File: config.mk
export PLATFORM = ihp-sg13g2
export DESIGN_NAME = sync_filter_multi
export DESIGN_NICKNAME = d
export VERILOG_FILES = /design/src/rtl/sync_pkg.sv /design/src/rtl/sync_filter_chan.sv /design/src/rtl/sync_filter_multi.sv
export SDC_FILE = /design/constraint.sdc
export NUM_CORES = 1
export LEC_CHECK = 0
export BUFFER_PORTS_ARGS = -buffer_cell sg13g2_buf_2
export CORE_AREA = 18 18 81 84
export CTS_BUF_LIST = sg13g2_buf_2
export CTS_CLUSTER_DIAMETER = 40
export DETAILED_ROUTE_END_ITERATION = 6
export DIE_AREA = 0 0 99 102
export PLACE_DENSITY = 0.74
export SETUP_SLACK_MARGIN = 0.5
export SLEW_MARGIN = 5
export SYNTH_ARGS = -nofsm -noshare
export SYNTH_HDL_FRONTEND = slang
export SYNTH_SLANG_ARGS = --single-unit
export TNS_END_PERCENT = 30
File: constraint.sdc
create_clock -name clk -period 1 [get_ports clk]
set_input_delay 0.05 -clock clk [delete_from_list [all_inputs] [get_ports clk]]
set_output_delay 0.05 -clock clk [all_outputs]
set_load 0.01 [all_outputs]
File: src/rtl/sync_pkg.sv
// Shared definitions for the multi-channel input synchronizer/filter.
//   cnt_width(n) : width of a counter that must hold values 0..n (at least 1 bit)
//   DEF_*        : default parameter values used by sync_filter_chan / sync_filter_multi
package sync_pkg;

    localparam int DEF_NUM_CH        = 4;
    localparam int DEF_SYNC_STAGES   = 2;
    localparam int DEF_FILTER_CYCLES = 3;

    function automatic int cnt_width(input int n);
        int w;
        w = (n <= 0) ? 1 : $clog2(n + 1);
        return (w < 1) ? 1 : w;
    endfunction

endpackage

File: src/rtl/sync_filter_chan.sv
// Single channel: SYNC_STAGES-deep metastability chain, optional stable-count
// glitch filter and registered rise/fall edge pulses.
//   clk        : system clock
//   n_rst      : asynchronous active-low reset
//   async_in   : asynchronous pin
//   sync_out   : synchronized (and filtered) level
//   rise_pulse : one cycle high on 0->1 of sync_out
//   fall_pulse : one cycle high on 1->0 of sync_out
module sync_filter_chan
    import sync_pkg::*;
#(
    parameter int   SYNC_STAGES   = DEF_SYNC_STAGES,
    parameter int   FILTER_CYCLES = DEF_FILTER_CYCLES,
    parameter logic RESET_BIT     = 1'b0
) (
    input  logic clk,
    input  logic n_rst,
    input  logic async_in,
    output logic sync_out,
    output logic rise_pulse,
    output logic fall_pulse
);

    logic [SYNC_STAGES-1:0] stage;
    logic                   s_last;
    logic                   sync_lvl;
    logic                   sync_out_d;

    always_ff @(posedge clk or negedge n_rst) begin
        if (!n_rst) begin
            stage <= {SYNC_STAGES{RESET_BIT}};
        end else begin
            stage <= {stage[SYNC_STAGES-2:0], async_in};
        end
    end

    assign s_last = stage[SYNC_STAGES-1];

    generate
        if (FILTER_CYCLES == 0) begin : g_bypass
            // No extra flop: timing identical to a plain N-flop synchronizer.
            assign sync_lvl = s_last;
        end else begin : g_filter
            localparam int              CW       = cnt_width(FILTER_CYCLES);
            localparam logic [CW-1:0]   CNT_LAST = CW'(FILTER_CYCLES - 1);

            logic [CW-1:0] cnt;
            logic          lvl;

            // cnt tracks how many consecutive cycles the synced value has
            // disagreed with the output; the N-th disagreement commits it.
            always_ff @(posedge clk or negedge n_rst) begin
                if (!n_rst) begin
                    cnt <= '0;
                    lvl <= RESET_BIT;
                end else if (s_last == lvl) begin
                    cnt <= '0;
                end else if (cnt == CNT_LAST) begin
                    lvl <= s_last;
                    cnt <= '0;
                end else begin
                    cnt <= cnt + CW'(1);
                end
            end

            assign sync_lvl = lvl;
        end
    endgenerate

    always_ff @(posedge clk or negedge n_rst) begin
        if (!n_rst) begin
            sync_out_d <= RESET_BIT;
        end else begin
            sync_out_d <= sync_lvl;
        end
    end

    // Both operands are flop outputs, so the pulses cannot glitch.
    assign sync_out   = sync_lvl;
    assign rise_pulse = sync_lvl & ~sync_out_d;
    assign fall_pulse = ~sync_lvl & sync_out_d;

endmodule

File: src/rtl/sync_filter_multi.sv
// NUM_CH independent synchronizer/filter channels for asynchronous pins.
//   clk        : system clock
//   n_rst      : asynchronous active-low reset
//   async_in   : [NUM_CH] asynchronous inputs
//   sync_out   : [NUM_CH] synchronized, filtered levels
//   rise_pulse : [NUM_CH] one-cycle pulse on each 0->1 of sync_out
//   fall_pulse : [NUM_CH] one-cycle pulse on each 1->0 of sync_out
module sync_filter_multi
    import sync_pkg::*;
#(
    parameter int                NUM_CH        = DEF_NUM_CH,
    parameter int                SYNC_STAGES   = DEF_SYNC_STAGES,
    parameter int                FILTER_CYCLES = DEF_FILTER_CYCLES,
    parameter logic [NUM_CH-1:0] RESET_VAL     = {NUM_CH{1'b0}}
) (
    input  logic              clk,
    input  logic              n_rst,
    input  logic [NUM_CH-1:0] async_in,
    output logic [NUM_CH-1:0] sync_out,
    output logic [NUM_CH-1:0] rise_pulse,
    output logic [NUM_CH-1:0] fall_pulse
);

    generate
        for (genvar i = 0; i < NUM_CH; i++) begin : g_ch
            sync_filter_chan #(
                .SYNC_STAGES  (SYNC_STAGES),
                .FILTER_CYCLES(FILTER_CYCLES),
                .RESET_BIT    (RESET_VAL[i])
            ) u_chan (
                .clk       (clk),
                .n_rst     (n_rst),
                .async_in  (async_in[i]),
                .sync_out  (sync_out[i]),
                .rise_pulse(rise_pulse[i]),
                .fall_pulse(fall_pulse[i])
            );
        end
    endgenerate

endmodule

==> key figures, run 1 <==
Power and ir drop
  – Clock share of power: under 10%
  – Lkg Pwr: between 100 and 150 nW
  – Maximum VDD drop: 6190 uV
  – P_int: 2.24 mW
  – Power density over the cells: 1490 mW/mm^2
  – Combinational share of power: 24.8%
  – Power, Total: 2.85 mW
  – Reg power frac: 65.3%
  – Switching Fraction: 21.2%
  – Sw Pwr: 0.604 mW

Clock network
  – CTS max path bufs: 2
  – TritonCTS clock tree: done
  – Worst-skew pair later-pin latency: approximately 0.19 ns
  – Root buf cell: buf_2
  – CTS sink cnt: 24
  – H-tree lvl count: 2
  – CTS Buf Count: 5
  – Clock Pin Slew Worst Setup and Hold Paths: 0.07 ns

STA
  – Final Critical Period: 0.650 ns
  – Hold Vio Cnt, Final: 0
  – Setup TNS: 0 ns
  – Final Skew: 0.00371 ns
  – Final Max Tran Viols: 0
  – Fmax: 1540 MHz
  – Min Hold Slack: 0.0737 ns
  – Slew @ Worst Pin: 0.221 ns
  – Final Setup Violations: 0
  – Final Cycle Share: ~65%
  – Max-fanout violation count: 0
  – Unrepaired setup endpoints after global routing: yes
  – Slew margin rel.: 91.2%

Die
  – Die area: 0.0101 sq mm
  – Core area: 0.00401 sq mm
  – Num rows: 17
  – I/O pins: 18
  – Tap cells: 0
  – Initial core utilization: 40.0%
  – Die height: slightly above 100 um
  – Die width: around 100 um

Detailed routing
  – Via density: between 5 and 6
  – Drt total wl: 2040 um
  – Post-DRT Antenna Nets: 0
  – Vias: 484
  – Drt wl/cell: between 20 and 25 um
  – 1st-iter DRT viols: 22
  – DRC errors left: 0
  – TritonRoute pass-1 iters: 2

Synth
  – Area share of the largest cell type after synthesis: 73.3%
  – Netlist Area Pre-Place: roughly 0.0016 sq mm
  – Synth warn: 1
  – Synth top area cells: dfrbpq_1 73%, buf_1 5.4%, mux2_1 4.5%
  – Mapped Nets: 74
  – Syn Inst Count: slightly below 70
  – Sequential share of the synthesized area: 73.3%
  – Flops & latches, synth: 24
  – Syn avg cell area: 23.6 sq um
  – Area leader, netlist: dfrbpq_1
  – Netlist cell types: 9

Place
  – # port buffers: 17
  – Detailed placer's ending HPWL: 1450 um
  – Inst Count DP: 77
  – GP Congestion: roughly 0.48

Final layout
  – # diodes: 0
  – Most frequent cells in the layout: 24 x buf_2, 19 x dfrbpq_1, 9 x buf_1
  – Fillers: 229
  – Nets@finish: just over 100
  – Syn-to-layout area delta: 18.9%
  – FF+latch area: ~0.0012 sq mm
  – Most common cell after layout, fill and taps aside: buf_2
  – Final Core Density: 47.6%
  – Multi-input combinational cell area: 352 sq um
  – Layout cell share with drive strength beyond 1: 39.8%
  – Final std cells w/o fill: 93

GRT
  – Vias in the first global route: 506
  – First-pass GRT wire length: 3340 um
  – Largest net degree at the start of global routing: 9
  – Total grt overflow: 0
  – Total GRT Usage: 3.07%
  – Initial antenna violation count: 0

Setup path
  – Critical path's largest stage delay: 0.22 ns
  – Arrival time at the worst endpoint: 0.70 ns
  – Crit start category: flop
  – Crit-path slowest cell: dfrbpq_2
  – Worst Setup End Kind: flop
  – Critical path type: flop to flop
  – Critical-path maximum fanout: 5
  – Crit-path cells: buf_1 -> xnor2_1 -> nor3_1
  – CP Data Required Time: 1.05 ns

Run
  – Max cap viols: 0

Hold path
  – Worst Hold Class: input pin to async pin

Run status
  – Outcome: finished clean
-- state kept, by name, indices dropped and copies added (netlist names) --
register and cells:
g_ch.u_chan.g_filter.cnt 8, g_ch.u_chan.stage 8, g_ch.u_chan.sync_out 4, g_ch.u_chan.sync_out_d 4
-- synthesized netlist by cell type --
cell type / number
nor2b_2: 2
xnor2_1: 4
nand2b_1: 2
buf_1: 12
mux2_1: 4
nor3_1: 8
nor2b_1: 8
inv_1: 4
dfrbpq_1: 24
-- kinds of logic (layout without fill, tap and decap cells) --
| kind of cell | after synthesis | in the layout | synth area share [%] |
|---|---|---|---|
| xor+xnor | 4 | 4 | 3.62 |
| buf+inv | 16 | 41 | 6.79 |
| flops | 24 | 24 | 73.3 |
| simple gates | 20 | 20 | 11.8 |
| mux | 4 | 4 | 4.52 |
-- power groups by stage --
stage          Sequential, mW  Clock [mW]  Combinational, mW
2_1_floorplan            1.83           0              0.434
5_1_grt                  1.89       0.325              0.776
3_3_place_gp             1.85           0              0.550
4_1_cts                  1.84       0.293              0.671
3_5_place_dp             1.88           0              0.571
6_report                 1.86       0.282              0.706
-- final cells by class --
class / instances / share of cell area, %
flip-flops and latches: 24 / 62.1
inverters: 4 / 1.14
multi-input cells: 28 / 18.5
clock buffers: 5 / 2.38
repair buffers: 32 / 15.9
-- worst paths after layout --
check | end | cells after the start | startpoint | slack [ns]
max reg2reg | g_ch[1].u_chan.g_filter.cnt[0] | 3 | g_ch[1].u_chan.sync_out | 0.35
min in group clk | g_ch[1].u_chan.stage[1] | 0 | g_ch[1].u_chan.stage[0] | 0.20
min | g_ch[2].u_chan.stage[0] | 1 | n_rst | 0.07
min reg2reg | g_ch[1].u_chan.stage[1] | 0 | g_ch[1].u_chan.stage[0] | 0.20
max in group asynchronous | g_ch[2].u_chan.sync_out_d | 2 | n_rst | 0.64
max | g_ch[1].u_chan.g_filter.cnt[0] | 3 | g_ch[1].u_chan.sync_out | 0.35
-- worst max-delay path: cells and delay by family (launching register included) --
| family | cells | cell delay, ns |
|---|---|---|
| simple gates | 1 | 0.11 |
| buf+inv | 1 | 0.08 |
| flops | 1 | 0.22 |
| xor+xnor | 1 | 0.12 |
-- timing repair --
action / 4_1_cts / 5_1_grt
pin swaps: 0 / 3
hold endpoints to repair: 4 / 0
gates resized for setup: 4 / 9
setup endpoints to repair: 24 / 24
hold buffers: 4 / 0
setup buffers: 7 / 0
-- layer usage --
| metal | GRT usage (%) | up-vias | share of wire [%] | wire (um) |
|---|---|---|---|---|
| Metal5 | 0 | - | 0 | 0 |
| Metal4 | 0 | 0 | 0 | 0 |
| Metal3 | 4.61 | 0 | 41 | 825 |
| Metal2 | 7.99 | 208 | 59 | 1210 |
| Metal1 | - | 276 | - | - |
-- per-stage QoR --
step,setup slack (ns),instance area (sq um)
global placement,0.450,1700
CTS,0.346,1870
detailed placement,0.402,1700
finish,0.350,1910
floorplan,0.453,1600
global route,0.297,1910
Note: power is estimated with default switching activity, not from simulation.
==> inputs of run 2 (changes only) <==
- ABC_AREA: unset -> 1
- PLACE_DENSITY: 0.74 -> 0.77
- clock period: 1 -> 0.8 ns (I/O delays scaled with it)
==> key figures, run 2 <==
Synth
  – Netlist Area Pre-Place: 0.00169 sq mm (was 0.00160 sq mm)
  – Flops & latches, synth: 24 (unchanged)
  – Most frequent cell after synthesis: dfrbpq_1 (unchanged)
  – Synth cell count leaders: 24 x dfrbpq_1, 12 x buf_1, 12 x nor2_1, 8 x nand2_1, 8 x nor2b_1 (was 24 x dfrbpq_1, 12 x buf_1, 8 x nor2b_1, 8 x nor3_1)
  – Main synth FF type: dfrbpq_1 (unchanged)
  – Synth warn: 1 (unchanged)
  – Synth top area cells: dfrbpq_1 70%, buf_1 5.2%, nor2_1 5.2% (was dfrbpq_1 73%, buf_1 5.4%, mux2_1 4.5%)
  – Area share of the largest cell type after synthesis: 69.5% (was 73.3%)
  – Area leader, netlist: dfrbpq_1 (unchanged)
  – Syn avg cell area: 20.1 sq um (was 23.6 sq um)
  – Sequential share of the synthesized area: 69.5% (was 73.3%)
  – Netlist cell types: 10 (was 9)
  – Mapped Nets: 90 (was 74)
  – Syn Inst Count: 84 (was 68)

Die
  – Tap cells: 0 (unchanged)
  – Die area: 0.0101 sq mm (unchanged)
  – Core area: 0.00401 sq mm (unchanged)
  – I/O pins: 18 (unchanged)
  – Die height: 102 um (unchanged)
  – Initial core utilization: 42.2% (was 40.0%)
  – Num rows: 17 (unchanged)
  – Die width: 99 um (unchanged)

GRT
  – Initial antenna violation count: 0 (unchanged)
  – First-pass GRT wire length: 3710 um (was 3340 um)
  – Vias in the first global route: 616 (was 506)
  – Total GRT Usage: 3.42% (was 3.07%)
  – Largest net degree at the start of global routing: 9 (unchanged)
  – Total grt overflow: 0 (unchanged)

Place
  – GP Congestion: 0.476 (about the same)
  – Inst Count DP: 93 (was 77)
  – Detailed placer's ending HPWL: 1640 um (was 1450 um)
  – Pre-CTS WS: 0.250 ns (was 0.402 ns)
  – # port buffers: 17 (unchanged)

Final layout
  – Nets@finish: 116 (was 101)
  – # diodes: 0 (unchanged)
  – Syn-to-layout area delta: 20.0% (was 18.9%)
  – Final std cells w/o fill: 111 (was 93)
  – Largest regs: g_ch.u_chan.g_filter.cnt: 8 flops, g_ch.u_chan.stage: 8 flops (unchanged)
  – Most common cell after layout, fill and taps aside: buf_2 (unchanged)
  – Most frequent cells in the layout: 24 x buf_2, 18 x dfrbpq_1, 12 x nor2_1, 11 x buf_1, 8 x nand2_1 (was 24 x buf_2, 19 x dfrbpq_1, 9 x buf_1)
  – Layout cell share with drive strength beyond 1: 43.2% (was 39.8%)

Power and ir drop
  – Sw Pwr: 0.861 mW (was 0.604 mW)
  – Clock share of power: 11.3% (was 9.9%)
  – Power, Total: 3.82 mW (was 2.85 mW)
  – Power density over the cells: 1880 mW/mm^2 (was 1490 mW/mm^2)
  – Reg power frac: 60.7% (was 65.3%)
  – Maximum VDD drop: 6360 uV (was 6190 uV)
  – Switching Fraction: 22.5% (was 21.2%)
  – Lkg Pwr: 134 nW (was 143 nW)
  – Combinational share of power: 28.0% (was 24.8%)
  – P_int: 2.96 mW (was 2.24 mW)

Setup path
  – Arrival time at the worst endpoint: 0.60 ns (was 0.70 ns)
  – Worst Setup End Kind: output port (was flop)
  – Critical-path maximum fanout: 5 (unchanged)
  – Crit start category: flop (unchanged)
  – Crit-path cells: nor2b_2 -> buf_2 (was buf_1 -> xnor2_1 -> nor3_1)
  – Crit-path slowest cell: dfrbpq_2 (unchanged)
  – Critical path's largest stage delay: 0.22 ns (about the same)
  – CP Data Required Time: 0.76 ns (was 1.05 ns)
  – Critical path type: flop to output port (was flop to flop)

Detailed routing
  – Drt total wl: 2210 um (was 2040 um)
  – Via density: 4.99 (was 5.20)
  – Post-DRT Antenna Nets: 0 (unchanged)
  – Drt wl/cell: 19.9 um (was 21.9 um)
  – Vias: 554 (was 484)
  – 1st-iter DRT viols: 18 (was 22)
  – DRC errors left: 0 (unchanged)
  – TritonRoute pass-1 iters: 2 (unchanged)

Hold path
  – Worst Hold Class: input pin to flop (was input pin to async pin)

Run status
  – Failing checks: hold timing
  – Outcome: complete, but fails checks (was finished clean)

Clock network
  – CTS max path bufs: 2 (unchanged)
  – Worst-skew pair later-pin latency: 0.19 ns (about the same)
  – Root buf cell: buf_2 (unchanged)
  – TritonCTS clock tree: done (unchanged)
  – Clock Pin Slew Worst Setup and Hold Paths: 0.07 ns (about the same)
  – CTS Buf Count: 5 (unchanged)
  – CTS sink cnt: 24 (unchanged)
  – H-tree lvl count: 2 (unchanged)

STA
  – Final Setup Violations: 0 (unchanged)
  – Final Max Tran Viols: 0 (unchanged)
  – Setup TNS: 0 ns (unchanged)
  – Slew @ Worst Pin: 0.209 ns (was 0.221 ns)
  – Final Critical Period: 0.636 ns
  – Hold Vio Cnt, Final: 4 (was 0)
  – Slew margin rel.: 91.7% (was 91.2%)
  – Fmax: between 1500 and 2000 MHz
  – Final WS setup: 0.164 ns (was 0.350 ns)
  – Max-fanout violation count: 0 (unchanged)
  – Min Hold Slack: -0.0747 ns (was 0.0737 ns)
  – Final Skew: 0.00457 ns (was 0.00371 ns)
  – Final Cycle Share: 79.5%
  – Unrepaired setup endpoints after global routing: yes (unchanged)

Run
  – Max cap viols: 0 (unchanged)
[run 2: cell count changes in the layout (fill, tap and decap cells not counted), moves of 3 or more]
cell           previous run  this run
nor2b_1                   5         2
nor3_1                    5         0
inv_2                     0         4
a21oi_1                   0         4
dlygate4sd3_1             4         0
nor2_1                    0        12
nand2_1                   0         8
mux2_1                    4         0
buf_8                     0         4
[run 2: cell type report]
class | count | area [sq um]
clock buffers | 8 | 72.6
inverters | 8 | 50.8
flip-flops and latches | 24 | 1190
repair buffers | 31 | 319
multi-input cells | 40 | 399
fillers | 238 | 1980
[run 2: cells by family after synthesis]
kind of cell / count (synthesis) / synth area share (%)
simple gates: 32 / 16.7
flops: 24 / 69.5
buf+inv: 20 / 8.15
compound gates: 4 / 2.15
xor+xnor: 4 / 3.43
[run 2: path summary, 6_finish.rpt]
kind,cells past startpoint,end,slack (ns),startpoint
setup reg to reg,3,g_ch[1].u_chan.g_filter.cnt[1],0.21,g_ch[1].u_chan.sync_out
hold reg to reg,0,g_ch[1].u_chan.stage[1],0.20,g_ch[1].u_chan.stage[0]
min in group asynchronous,1,g_ch[3].u_chan.stage[0],0.05,n_rst
hold / removal,1,g_ch[3].u_chan.stage[0],-0.07,async_in[3]
max in group asynchronous,2,g_ch[0].u_chan.stage[0],0.47,n_rst
setup / recovery,2,rise_pulse[1],0.16,g_ch[1].u_chan.sync_out
[run 2: layer usage]
metal / vias up / track usage, % / wire [um]
Metal1: 318 / - / -
Metal5: - / 0 / 0
Metal4: 0 / 0 / 9
Metal2: 234 / 9.03 / 1340
Metal3: 2 / 5.05 / 858
[run 2: worst max-delay path: cells and delay by family, from the launching register on]
kind                   cells  cell delay (ns)
and+or+nand+nor            1             0.10
buffers and inverters      1             0.08
DFF                        1             0.22
[run 2: metrics by stage]
step           area [sq um]  util, %
2_1_floorplan          1700        -
3_3_place_gp           1790     44.8
3_5_place_dp           1790     44.8
4_1_cts                1930     48.2
5_1_grt                2030     50.6
6_report               2030     50.6
[run 2: power groups by stage]
stage / registers, mW / clock network [mW] / logic [mW]
floorplan: 2.30 / 0 / 0.557
global placement: 2.33 / 0 / 0.712
detailed placement: 2.36 / 0 / 0.740
CTS: 2.28 / 0.445 / 0.895
global route: 2.35 / 0.496 / 1.20
finish: 2.32 / 0.434 / 1.07
[run 2: repair_timing]
item                                    4_1_cts  5_1_grt
endpoints found under the hold margin         4        4
resized for setup                             1       13
endpoints found under the setup margin       37       38
pin swaps                                     0        3
setup buffers                                 7        3
